### src/rtl/arduino_bridge_pkg.sv
// Shared constants for the Arduino bridge: register map, STATUS bit
// positions and the output handshake state encoding.
package arduino_bridge_pkg;

  localparam logic [1:0] ADDR_DATA_IN  = 2'd0;
  localparam logic [1:0] ADDR_DATA_OUT = 2'd1;
  localparam logic [1:0] ADDR_STATUS   = 2'd2;
  localparam logic [1:0] ADDR_CTRL     = 2'd3;

  localparam int STAT_CHANGED = 0;
  localparam int STAT_BUSY    = 1;
  localparam int STAT_OVERRUN = 2;

  typedef enum logic [1:0] {
    ST_IDLE    = 2'd0,
    ST_STROBE  = 2'd1,
    ST_RELEASE = 2'd2
  } out_state_t;

endpackage

### src/rtl/arduino_sync.sv
// Two-flop synchronizer for asynchronous Arduino-side signals.
module arduino_sync #(
  parameter int W = 1
) (
  input  logic         clk,
  input  logic         rst_n,
  input  logic [W-1:0] async_in,
  output logic [W-1:0] sync_out
);

  logic [W-1:0] meta;

  // First flop may go metastable; second flop gives it a full cycle to settle
  always_ff @(posedge clk or negedge rst_n) begin
    if (!rst_n) begin
      meta     <= '0;
      sync_out <= '0;
    end else begin
      meta     <= async_in;
      sync_out <= meta;
    end
  end

endmodule

### src/rtl/arduino_bridge.sv
// Processor-to-Arduino bridge: debounced input port, handshaked output
// port, sticky status and an optional interrupt.
// Optional feature: define ARDUINO_BRIDGE_IRQ_EN to get a writable CTRL
// irq_en bit and a live irq output; otherwise irq is 0 and CTRL reads 0.
module arduino_bridge
  import arduino_bridge_pkg::*;
#(
  parameter int IN_W       = 8,
  parameter int OUT_W      = 8,
  parameter int DEB_CYCLES = 4
) (
  input  logic             clk,
  input  logic             rst_n,
  input  logic             we,
  input  logic             re,
  input  logic [1:0]       addr,
  input  logic [31:0]      module_input,
  output logic [31:0]      module_output,
  input  logic [IN_W-1:0]  system_input,
  output logic [OUT_W-1:0] system_output,
  output logic             out_strobe,
  input  logic             out_ack,
  output logic             irq
);

  localparam logic [15:0] DEB_LAST = 16'(DEB_CYCLES - 1);

  logic [IN_W-1:0] in_sync;
  logic [IN_W-1:0] in_prev;
  logic [IN_W-1:0] deb_reg;
  logic [15:0]     deb_cnt;
  logic [15:0]     cnt_next;
  logic            in_diff;
  logic            deb_load;
  logic            changed_set;
  logic            ack_sync;
  logic            changed;
  logic            overrun;
  logic            busy;
  logic            wr_out;
  logic            stat_rd;
  logic            overrun_set;
  logic            irq_en;
  logic [31:0]     rd_next;
  logic            unused_wdata;
  out_state_t      state;

  arduino_sync #(.W(IN_W)) u_sync_in (
    .clk      (clk),
    .rst_n    (rst_n),
    .async_in (system_input),
    .sync_out (in_sync)
  );

  arduino_sync #(.W(1)) u_sync_ack (
    .clk      (clk),
    .rst_n    (rst_n),
    .async_in (out_ack),
    .sync_out (ack_sync)
  );

  // Upper write-data bits are only meaningful for some registers
  assign unused_wdata = ^module_input;

  assign busy        = (state != ST_IDLE);
  assign wr_out      = we && (addr == ADDR_DATA_OUT);
  assign stat_rd     = re && (addr == ADDR_STATUS);
  assign overrun_set = wr_out && busy;

  // Count consecutive stable cycles; load once the count hits its last value
  always_comb begin
    in_diff     = (in_sync != in_prev);
    cnt_next    = '0;
    if (!in_diff) begin
      cnt_next = (deb_cnt == DEB_LAST) ? deb_cnt : deb_cnt + 16'd1;
    end
    deb_load    = !in_diff && (cnt_next == DEB_LAST);
    changed_set = deb_load && (in_sync != deb_reg);
  end

  // Debounce state: previous sample, stability counter, accepted value
  always_ff @(posedge clk or negedge rst_n) begin
    if (!rst_n) begin
      in_prev <= '0;
      deb_cnt <= '0;
      deb_reg <= '0;
    end else begin
      in_prev <= in_sync;
      deb_cnt <= cnt_next;
      if (deb_load) begin
        deb_reg <= in_sync;
      end
    end
  end

  // Sticky status bits; a set in the same cycle as a STATUS read wins
  always_ff @(posedge clk or negedge rst_n) begin
    if (!rst_n) begin
      changed <= 1'b0;
      overrun <= 1'b0;
    end else begin
      if (changed_set) begin
        changed <= 1'b1;
      end else if (stat_rd) begin
        changed <= 1'b0;
      end
      if (overrun_set) begin
        overrun <= 1'b1;
      end else if (stat_rd) begin
        overrun <= 1'b0;
      end
    end
  end

  // Output handshake: strobe until ack rises, then wait for ack to fall
  always_ff @(posedge clk or negedge rst_n) begin
    if (!rst_n) begin
      state         <= ST_IDLE;
      system_output <= '0;
      out_strobe    <= 1'b0;
    end else begin
      case (state)
        ST_IDLE: begin
          if (wr_out) begin
            system_output <= module_input[OUT_W-1:0];
            out_strobe    <= 1'b1;
            state         <= ST_STROBE;
          end
        end
        ST_STROBE: begin
          if (ack_sync) begin
            out_strobe <= 1'b0;
            state      <= ST_RELEASE;
          end
        end
        ST_RELEASE: begin
          if (!ack_sync) begin
            state <= ST_IDLE;
          end
        end
        default: begin
          out_strobe <= 1'b0;
          state      <= ST_IDLE;
        end
      endcase
    end
  end

`ifdef ARDUINO_BRIDGE_IRQ_EN
  // CTRL bit0 enables the interrupt; irq is a registered level of changed
  always_ff @(posedge clk or negedge rst_n) begin
    if (!rst_n) begin
      irq_en <= 1'b0;
      irq    <= 1'b0;
    end else begin
      if (we && (addr == ADDR_CTRL)) begin
        irq_en <= module_input[0];
      end
      irq <= changed && irq_en;
    end
  end
`else
  assign irq_en = 1'b0;
  assign irq    = 1'b0;
`endif

  // Select the addressed register, zero-extended
  always_comb begin
    rd_next = '0;
    case (addr)
      ADDR_DATA_IN:  rd_next[IN_W-1:0]  = deb_reg;
      ADDR_DATA_OUT: rd_next[OUT_W-1:0] = system_output;
      ADDR_STATUS: begin
        rd_next[STAT_CHANGED] = changed;
        rd_next[STAT_BUSY]    = busy;
        rd_next[STAT_OVERRUN] = overrun;
      end
      default:       rd_next[0] = irq_en;
    endcase
  end

  // Registered read data, refreshed every cycle
  always_ff @(posedge clk or negedge rst_n) begin
    if (!rst_n) begin
      module_output <= '0;
    end else begin
      module_output <= rd_next;
    end
  end

endmodule

### config.mk
export PLATFORM = asap7
export DESIGN_NAME = arduino_bridge
export DESIGN_NICKNAME = d
export VERILOG_FILES = /design/src/rtl/arduino_bridge_pkg.sv /design/src/rtl/arduino_sync.sv /design/src/rtl/arduino_bridge.sv
export SDC_FILE = /design/constraint.sdc
export NUM_CORES = 1
export LEC_CHECK = 0
export ABC_AREA = 1
export BUFFER_PORTS_ARGS = -buffer_cell BUFx2_ASAP7_75t_R
export CORE_AREA = 2.5 2.5 12.2 14.3
export CORNER = BC
export DETAILED_ROUTE_END_ITERATION = 8
export DIE_AREA = 0 0 14.7 16.8
export PLACE_DENSITY = 0.81
export SLEW_MARGIN = 25
export SYNTH_ARGS = -nofsm -noshare
export SYNTH_HDL_FRONTEND = slang
export SYNTH_SLANG_ARGS = --single-unit
### constraint.sdc
# times in ps, capacitances in fF
create_clock -name clk -period 230 [get_ports clk]
set_input_delay 46 -clock clk [delete_from_list [all_inputs] [get_ports clk]]
set_output_delay 46 -clock clk [all_outputs]
set_load 10 [all_outputs]
* After elaboration in Yosys (flattened, before gate mapping)
Index checks and enable logic that the tools add are counted.
Widths: inputs -> output; s select.
** Word-level totals
- Register bits :: 71
- Input bits :: 47
- Output and inout bits :: 42
- Word-level logic and storage cells :: 55
** Cells by class
- Add/sub/neg operators :: 1
- Equality and inequality tests :: 11
- Muxes and demuxes :: 15
- Bitwise logic cells :: 1
- Reductions and logical operators :: 14
** Operators by type and width (number)
- $eq 16x2->1 const B :: 2
- $mux 16 :: 2
- $add 16x1->16 const B :: 1
- $ne 8x8->1 :: 2
- $pmux 2 s3 :: 2
- $pmux 5 s2 :: 1
- $mux 2 :: 3
- $pmux 1 s3 :: 2
- $reduce_and 3->1 :: 2
- $reduce_bool 2->1 :: 3
- $logic_and 1x1->1 :: 5
- $mux 1 :: 5
- $eq 2x1->1 const B :: 2
- $eq 2x2->1 const B :: 2
- $logic_not 2->1 :: 2
- $ne 2x2->1 const B :: 2
- $ne 2x1->1 const B :: 1
- $reduce_and 2->1 :: 1
- $logic_not 1->1 :: 1
- $not 1->1 :: 1

* Longest topological paths before layout
Gate-level depths: netlist of run 1.
- Word-level depth :: 7
- Gate-level depth with buffers :: 12
- Depth with buffers taken out :: 12

* Hierarchy
A second synthesis of run 1 with hierarchy kept.
** Unflattened totals
- Cells, all modules :: 381
- Area total of the unflattened synthesis :: 57.897 µm²
** By module, submodules not included
- arduino_bridge :: instances 1, cells each 343, area each 49.674 µm², sequential area each 20.091 µm²
- arduino_sync at u_sync_in :: instances 1, cells each 33, area each 7.275 µm², sequential area each 6.065 µm²
- arduino_sync at u_sync_ack :: instances 1, cells each 5, area each 0.948 µm², sequential area each 0.758 µm²

* Worst setup path before layout of run 1
OpenSTA, ideal clock, no wires.
- Path kind :: flip-flop to flip-flop
- From :: register deb_cnt[4]
- To :: register deb_reg[0]
- Library setup time :: 15.0 ps
- Arrival :: 226.6 ps
- Data required time :: 215.0 ps
- Path slack :: -11.6 ps
- Stages on the path, launching flop included :: 11
- Buffers on the path :: 0
- Period minus slack after synthesis :: 241.6 ps
- Path through :: DFFASRHQNx1 -> NOR2x1 -> NAND2x2 -> NOR2x2 -> NAND3x1 -> XOR2x2 -> AOI21x1 -> INVx2 -> NAND2x2 -> OAI21x1 -> NAND2x2
** Between the ends
- Longest elaborated chain between the ends :: 5
- Elaborated cells between the ends (all ways) :: 6
- Those cells by class :: add/sub (1); eq/ne (2); mux (2); reduce/logical (1)
** Ends and longest elaborated chain
- start: declaration :: line arduino_bridge.sv:31 : logic [15:0] deb_cnt;
- start signal: assignment :: line arduino_bridge.sv:89 : deb_cnt <= cnt_next;
- $add 16x1->16 or $eq 16x2->1 (tied branches) :: line arduino_bridge.sv:75 : cnt_next = (deb_cnt == DEB_LAST) ? deb_cnt : deb_cnt + 16'd1;
- $mux 16 * :: line arduino_bridge.sv:75
- $mux 16 * :: line arduino_bridge.sv:74 : if (!in_diff) begin
- $eq 16x2->1 * :: line arduino_bridge.sv:77 : deb_load = !in_diff && (cnt_next == DEB_LAST);
- $logic_and 1x1->1 * :: line arduino_bridge.sv:77
- end signal: assignment :: line arduino_bridge.sv:91 : deb_reg <= in_sync;
- end: declaration :: line arduino_bridge.sv:30 : logic [IN_W-1:0] deb_reg;
Every way passes the cells marked *; elsewhere a longest branch is shown, timed or not.
A chain may end at the register's enable or synchronous reset.

* Worst setup path in the final report of run 1
- From :: register u_sync_in.sync_out[7]
- To :: register deb_reg[7]
** Between the ends
- Longest elaborated chain between the ends :: 4
- Elaborated cells between the ends (all ways) :: 5
- Those cells by class :: eq/ne (2); mux (1); reduce/logical (2)
** Ends and longest elaborated chain
- start: declaration :: line arduino_sync.sv:8 : output logic [W-1:0] sync_out
- start signal: assignment :: line arduino_sync.sv:20 : sync_out <= meta;
- $ne 8x8->1 :: line arduino_bridge.sv:72 : in_diff = (in_sync != in_prev);
- $mux 16 :: line arduino_bridge.sv:74
- $eq 16x2->1 :: line arduino_bridge.sv:77
- $logic_and 1x1->1 :: line arduino_bridge.sv:77
Parallel ways exist; a longest one is shown, timed or not.

==> qor.log, run 1 <==
[clocking] later-pin clock latency in the skew report 47 ps
[logic_synthesis] share of synthesized registers carrying an async set or reset 1.000
[place] Cell Area, Placed 66.59 um^2
[outcome] result of the run finished, violations left
[route] total routed wirelength 1024 um
[outcome] failing checks setup timing
[critical_path] Critical Path Max Stage Delay 46 ps
[logic_synthesis] most frequent cells after synthesis 71 x DFFASRHQNx1_ASAP7_75t_R, 71 x INVx1_ASAP7_75t_R, 37 x NOR2x1_ASAP7_75t_R
[route] DRC violations left 0
[clocking] Inserted Clock Buffers 9
[global_routing] total overflow reported by the global router 0
[pwr] Pwr Total 0.9531 mW
[logic_synthesis] count of yosys warnings during synthesis 1
[critical_path] largest fanout on the critical path 8
[place] Detail Placement HPWL 819.6 um
[pwr] Leak 37.56 nW
[die] count of boundary I/O pins 89
[final_layout] area grow syn2layout 29.94%
[logic_synthesis] Post-Synthesis Cell Area 54.92 um^2
[logic_synthesis] number of distinct library cell variants in the gate-level netlist after synthesis 28
[die] CORE AREA 109.0 um^2
[final_layout] count of antenna diodes in the layout 0
[critical_path] Worst Path Required 263 ps
[critical_path] sort of element at the start of the critical path flip-flop
[final_layout] post-layout util 0.6548
[logic_synthesis] Syn Area/Cell 0.1513 um^2
[sta] post-route clock period utilization 1.059
[sta] worst hold margin 7.809 ps
[die] die footprint 247.0 um^2
[clocking] number of clock sinks 71
[run] max capacitance violation total 0
[clocking] root cell of the clock tree BUFx4_ASAP7_75t_R
[hold_path] HP Class primary input to flip-flop
[route] post-route antenna net violation count 0
[logic_synthesis] commonest register cell after synthesis DFFASRHQNx1_ASAP7_75t_R
[clocking] clock tree from TritonCTS done
[global_routing] pin count of the biggest net entering global routing 32
[pwr] maximum resistive drop on vdd 7077 uV
[logic_synthesis] sequential fraction of the synthesis area 0.4900
[sta] Final setup viols 9
[clocking] Clk pin slew, worst setup/hold paths 18 ps
[sta] number of pins exceeding their max-slew limit in the final report 0
[global_routing] global-route usage over all layers 0.05195
[logic_synthesis] number of flip-flops and latches in the synthesized netlist 71
[global_routing] vias in the first global route 3492
[critical_path] signal arrival time at the worst endpoint 277 ps
[clocking] number of buffers on the longest clock path 2
[critical_path] startpoint-to-endpoint class of the critical path flip-flop to flip-flop
[critical_path] crit end category flip-flop
[clocking] H-tree depth 3
[die] Die Y 16.80 um
[sta] hold violation total from the final report 0
[final_layout] Non-Filler Cell Area, Final 71.37 um^2
[sta] Setup Total Neg Slack -107.1 ps
[sta] Final Skew 3.253 ps
[route] detailed-routing iteration count for the pre-antenna-repair pass 3
[sta] achievable frequency 4104 MHz
[final_layout] max reg flops 16
[logic_synthesis] top-area cell type share of the netlist area 0.4900
[die] horizontal die dimension 14.70 um
[place] Port Buf Inserts 39
[logic_synthesis] most area-hungry cell type in the Yosys netlist DFFASRHQNx1_ASAP7_75t_R
[sta] min cycle time layout 243.7 ps
[sta] worst rel slew slack 0.6863
[critical_path] slowest CP cell DFFASRHQNx1_ASAP7_75t_R
[critical_path] Cell Chain, Critical Path XOR2x2, NOR2x1, NAND2x1, NOR2x2, BUFx6f, NAND3x2, BUFx6f, NAND3x2, NOR3x2, NAND3x1, NAND2x2
[pwr] power per cell area 13350 nW/um^2
[logic_synthesis] Area contributors post-synth DFFASRHQNx1_ASAP7_75t_R 49%, NOR2x1_ASAP7_75t_R 5.9%, INVx1_ASAP7_75t_R 5.7%
[die] Rows 42
[global_routing] wire length of the first global-routing pass 1643 um
[logic_synthesis] number of instances in the synthesized netlist 363
[route] number of violations reported at the end of detailed-routing iteration 0 103
[die] initial cell density of the core 0.5039
[sta] post-layout worst setup margin -13.68 ps
[final_layout] register bank with the most flops deb_cnt
[sta] unrepaired setup endpoints after global routing yes
[sta] Worst-Margin Slew 100.4 ps
[route] per-cell routed wire length 1.605 um
[final_layout] post-layout net count 596
[route] vias post-DR 3478
[final_layout] share of cells above drive strength 1 0.3538
[route] mean number of vias per cell 5.451
[place] final weighted congestion in routability-driven placement 0.5335
[worst paths after layout]
| kind | startpoint | end | slack, ps | depth (start not counted) |
|---|---|---|---|---|
| worst max-delay path | u_sync_in.sync_out[7] | deb_reg[7] | -14 | 11 |
| worst min-delay path | out_ack | u_sync_ack.meta | 8 | 2 |
| worst max register to register | u_sync_in.sync_out[7] | deb_reg[7] | -14 | 11 |
| worst min register to register | u_sync_in.meta[4] | u_sync_in.sync_out[4] | 29 | 1 |
| max in group asynchronous | rst_n | u_sync_in.meta[7] | 153 | 2 |
| min in group asynchronous | rst_n | deb_cnt[0] | 14 | 1 |
[through the flow]
stage	setup slack, ps	std cells
2_1_floorplan	-9.725	457
3_3_place_gp	-13.65	600
3_5_place_dp	-14.69	600
4_1_cts	-9.736	632
5_1_grt	-19.75	638
6_report	-13.68	638
[power by group]
part	internal (mW)	total, mW	switching, mW
Sequential	0.363	0.382	0.0199
Clock	0.144	0.314	0.170
Combinational	0.0763	0.257	0.181
[what timing repair did]
item                                   4_1_cts  5_1_grt
endpoints found under the hold margin        9        0
setup endpoints to repair                    9        9
cloned                                       1        0
pin swaps                                   24       35
resized for setup                            9       11
setup buffers                                6        6
hold buffers                                 9        0
[metal layers]
layer  global-route usage  wire length (um)  vias to the layer above  share of wire
M1                      -                 -                     1346              -
M2                0.08658               286                     1909           0.28
M3                 0.1214               599                      161           0.58
M4                0.01872                79                       62          0.077
M5                0.02323                58                        0          0.057
M6                      0                 0                        0              0
M7                      0                 0                        -              0
[cells by family (layout without fill, tap and decap cells)]
logic type             Yosys count  count (layout)  share of synthesized area
flip-flops                      71              71                     0.4900
buffers and inverters          103             199                    0.09981
AO/OA/AOI/OAI                   44              44                    0.08973
XOR/XNOR                        21              21                    0.06132
AND/OR/NAND/NOR                122             123                     0.2575
other                            2              96                   0.001593
[cells in the final DEF (no fill, tap or decap), types with 6 or more instances in the layout]
cell	count
DFFASRHQNx1_ASAP7_75t_R	71
TIEHIx1_ASAP7_75t_R	71
INVx1_ASAP7_75t_R	68
BUFx3_ASAP7_75t_R	51
BUFx2_ASAP7_75t_R	50
NOR2x1_ASAP7_75t_R	34
TIELOx1_ASAP7_75t_R	25
NAND2x1_ASAP7_75t_R	23
NAND2x2_ASAP7_75t_R	20
NAND3x1_ASAP7_75t_R	16
AO21x1_ASAP7_75t_R	14
OAI21x1_ASAP7_75t_R	14
XNOR2x2_ASAP7_75t_R	12
XOR2x2_ASAP7_75t_R	9
BUFx4_ASAP7_75t_R	9
AO22x1_ASAP7_75t_R	8
BUFx6f_ASAP7_75t_R	8
AND2x2_ASAP7_75t_R	7
NOR2x2_ASAP7_75t_R	7
INVx2_ASAP7_75t_R	6
[worst max-delay path: cells and delay by family (launching register included)]
kind,cells,cell delay (ps)
flops,1,46
simple gates,8,114
xor+xnor,1,28
buf+inv,2,35
[area by class of cell]
type,count,area (um^2)
flip-flops and latches,71,26.91
well taps,84,2.449
fillers,528,37.63
tie cells,96,4.199
clock buffers,12,1.298
repair buffers,108,9.244
multi-input cells,188,23.52
inverters,75,3.412
clock inverters,4,0.3353
Power figures use the tool's default switching activity.
==> run 2, diff against run 1 <==
- CORE_AREA: 2.5 2.5 12.2 14.3 -> 2.5 2.5 15 17.7
- DIE_AREA: 0 0 14.7 16.8 -> 0 0 17.5 20.2
- PLACE_DENSITY: 0.81 -> 0.56
==> run 2 against run 1 <==
  * The flow still finishes with violations (setup timing)
  * Sequential power about the same
  * Highest routed layer unchanged
  * Clock power about the same
  * Sequential cell count unchanged
  * Global-route usage decreased by 1.5 points
  * Worst setup slack improved by 2.9 ps
  * Core utilization decreased by 27 points
  * Combinational power about the same
  * Final cell count increased by 2.5%
  * Largest power group unchanged
==> qor.log, run 2 (synthesized netlist as in run 1, its figures left out) <==
[global_routing] wire length of the first global-routing pass 1642 um
[route] per-cell routed wire length 1.602 um
[route] DRC violations left 0
[final_layout] register bank with the most flops deb_cnt
[place] pre-CTS setup slack -12.77 ps
[clocking] root cell of the clock tree BUFx4_ASAP7_75t_R
[sta] unrepaired setup endpoints after global routing yes
[clocking] later-pin clock latency in the skew report 47 ps
[place] number of placed cells counting well taps 615
[sta] achievable frequency 4153 MHz
[global_routing] vias in the first global route 3391
[pwr] Pwr Total 0.9486 mW
[run] max capacitance violation total 0
[die] CORE AREA 184.4 um^2
[place] Cell Area, Placed 66.32 um^2
[sta] Final setup viols 8
[route] post-route antenna net violation count 0
[clocking] Inserted Clock Buffers 9
[die] die footprint 353.5 um^2
[critical_path] worst reg2reg path startpoint deb_cnt[1]
[sta] number of pins exceeding their max-slew limit in the final report 0
[route] detailed-routing iteration count for the pre-antenna-repair pass 4
[clocking] H-tree depth 3
[sta] post-route clock period utilization 1.047
[global_routing] pin count of the biggest net entering global routing 51
[outcome] failing checks setup timing
[clocking] Clk pin slew, worst setup/hold paths 18 ps
[final_layout] post-layout net count 586
[critical_path] launch point of the worst path deb_cnt[1]
[route] vias post-DR 3306
[critical_path] sort of element at the start of the critical path flip-flop
[clocking] number of buffers on the longest clock path 2
[die] Die Y 20.20 um
[critical_path] signal arrival time at the worst endpoint 274 ps
[route] mean number of vias per cell 5.055
[critical_path] largest fanout on the critical path 8
[hold_path] HP Class primary input to async pin
[critical_path] startpoint-to-endpoint class of the critical path flip-flop to flip-flop
[critical_path] crit end category flip-flop
[critical_path] Worst Path Required 263 ps
[final_layout] Non-Filler Cell Area, Final 70.74 um^2
[pwr] Leak 35.73 nW
[place] Port Buf Inserts 39
[sta] min cycle time layout 240.8 ps
[place] final weighted congestion in routability-driven placement 0.5522
[pwr] power per cell area 13410 nW/um^2
[place] Detail Placement HPWL 843 um
[final_layout] final std cells w/o fill 654
[sta] Final Skew 2.764 ps
[sta] Setup Total Neg Slack -80.74 ps
[sta] hold violation total from the final report 0
[route] total routed wirelength 1048 um
[final_layout] share of cells above drive strength 1 0.3364
[die] Rows 55
[sta] worst rel slew slack 0.7263
[route] number of violations reported at the end of detailed-routing iteration 0 65
[final_layout] commonest non-fill, non-tap cells in the layout 71 x DFFASRHQNx1_ASAP7_75t_R, 71 x TIEHIx1_ASAP7_75t_R, 68 x INVx1_ASAP7_75t_R, 49 x BUFx2_ASAP7_75t_R, 46 x BUFx3_ASAP7_75t_R
[final_layout] max reg flops 16
[pwr] maximum resistive drop on vdd 3529 uV
[sta] post-layout worst setup margin -10.79 ps
[die] initial cell density of the core 0.2978
[die] count of boundary I/O pins 89
[final_layout] area grow syn2layout 28.80%
[sta] Worst-Margin Slew 87.59 ps
[final_layout] count of antenna diodes in the layout 0
[die] horizontal die dimension 17.50 um
[global_routing] global-route usage over all layers 0.03711
[outcome] result of the run finished, violations left
[clocking] clock tree from TritonCTS done
[global_routing] total overflow reported by the global router 0
[clocking] number of clock sinks 71
-- run 2: cell types whose count changed in the layout (fill, tap and decap cells not counted) --
| cell | previous run | this run |
|---|---|---|
| BUFx4f_ASAP7_75t_R | 1 | 0 |
| BUFx2_ASAP7_75t_R | 50 | 49 |
| INVx3_ASAP7_75t_R | 2 | 5 |
| NOR2x1_ASAP7_75t_R | 34 | 35 |
| NAND2x1_ASAP7_75t_R | 23 | 25 |
| BUFx3_ASAP7_75t_R | 51 | 46 |
| AND2x4_ASAP7_75t_R | 1 | 0 |
| INVx2_ASAP7_75t_R | 6 | 5 |
| AND2x2_ASAP7_75t_R | 7 | 8 |
| NAND2x2_ASAP7_75t_R | 20 | 18 |
| NOR2x2_ASAP7_75t_R | 7 | 6 |
| BUFx6f_ASAP7_75t_R | 8 | 4 |
| INVx5_ASAP7_75t_R | 1 | 0 |
-- run 2: timing repair --
item | CTS | global route
gates cloned | 1 | 0
setup endpoints to repair | 9 | 9
pin swaps | 13 | 16
setup buffers | 3 | 11
hold buffers | 9 | 0
gates resized for setup | 10 | 4
hold endpoints to repair | 9 | 0
-- run 2: routing by layer --
layer / vias to the layer above / wire length [um] / global-route usage
M2: 1764 / 333 / 0.06256
M3: 152 / 553 / 0.08022
M5: 0 / 86 / 0.02319
M4: 64 / 75 / 0.01494
M6: 0 / 0 / 0
M1: 1326 / - / -
M7: - / 0 / 0
-- run 2: layout make-up --
cell class                      instances  area [um^2]
Sequential cell                        71        26.91
Multi-Input combinational cell        188        23.28
Tap cell                              110        3.208
Tie cell                               96        4.199
Timing Repair Buffer                   98        8.106
Fill cell                             912        113.7
Inverter                               75        3.426
Clock buffer                           11        1.225
Clock inverter                          5       0.3791
-- run 2: power by group --
part / internal (mW) / switching (mW) / total [mW]
clock: 0.140 / 0.171 / 0.311
sequential: 0.363 / 0.0195 / 0.382
combinational: 0.0753 / 0.180 / 0.256
-- run 2: per-stage QoR --
| step | hold WS (ps) | utilization |
|---|---|---|
| after floorplan | 29.10 | - |
| after global placement | 31.09 | 0.3596 |
| after detailed placement | 31.15 | 0.3596 |
| after CTS | 5.061 | 0.3780 |
| after global routing | 3.812 | 0.3836 |
| final | 5.785 | 0.3836 |
-- run 2: worst paths after layout --
kind	endpoint	slack, ps	cells past startpoint
worst min-delay path	deb_cnt[4]	6	1
worst min register to register	u_sync_in.sync_out[4]	30	1
min in group clk	u_sync_ack.meta	8	2
max in group asynchronous	module_output[7]	158	2
worst max register to register	deb_reg[1]	-11	12
worst max-delay path	deb_reg[1]	-11	12
-- run 2: worst max-delay path, stage by stage (launching register included) --
cell and delay, ps:
DFFASRHQNx1_ASAP7_75t_R 51, NOR2x2_ASAP7_75t_R 19, NAND2x2_ASAP7_75t_R 11, NOR2x2_ASAP7_75t_R 17, NAND2x2_ASAP7_75t_R 11, INVx4_ASAP7_75t_R 8
BUFx3_ASAP7_75t_R 13, AOI21x1_ASAP7_75t_R 9, OAI21x1_ASAP7_75t_R 21, NOR2x2_ASAP7_75t_R 14, NAND2x2_ASAP7_75t_R 24, OAI21x1_ASAP7_75t_R 15
NAND2x2_ASAP7_75t_R 9
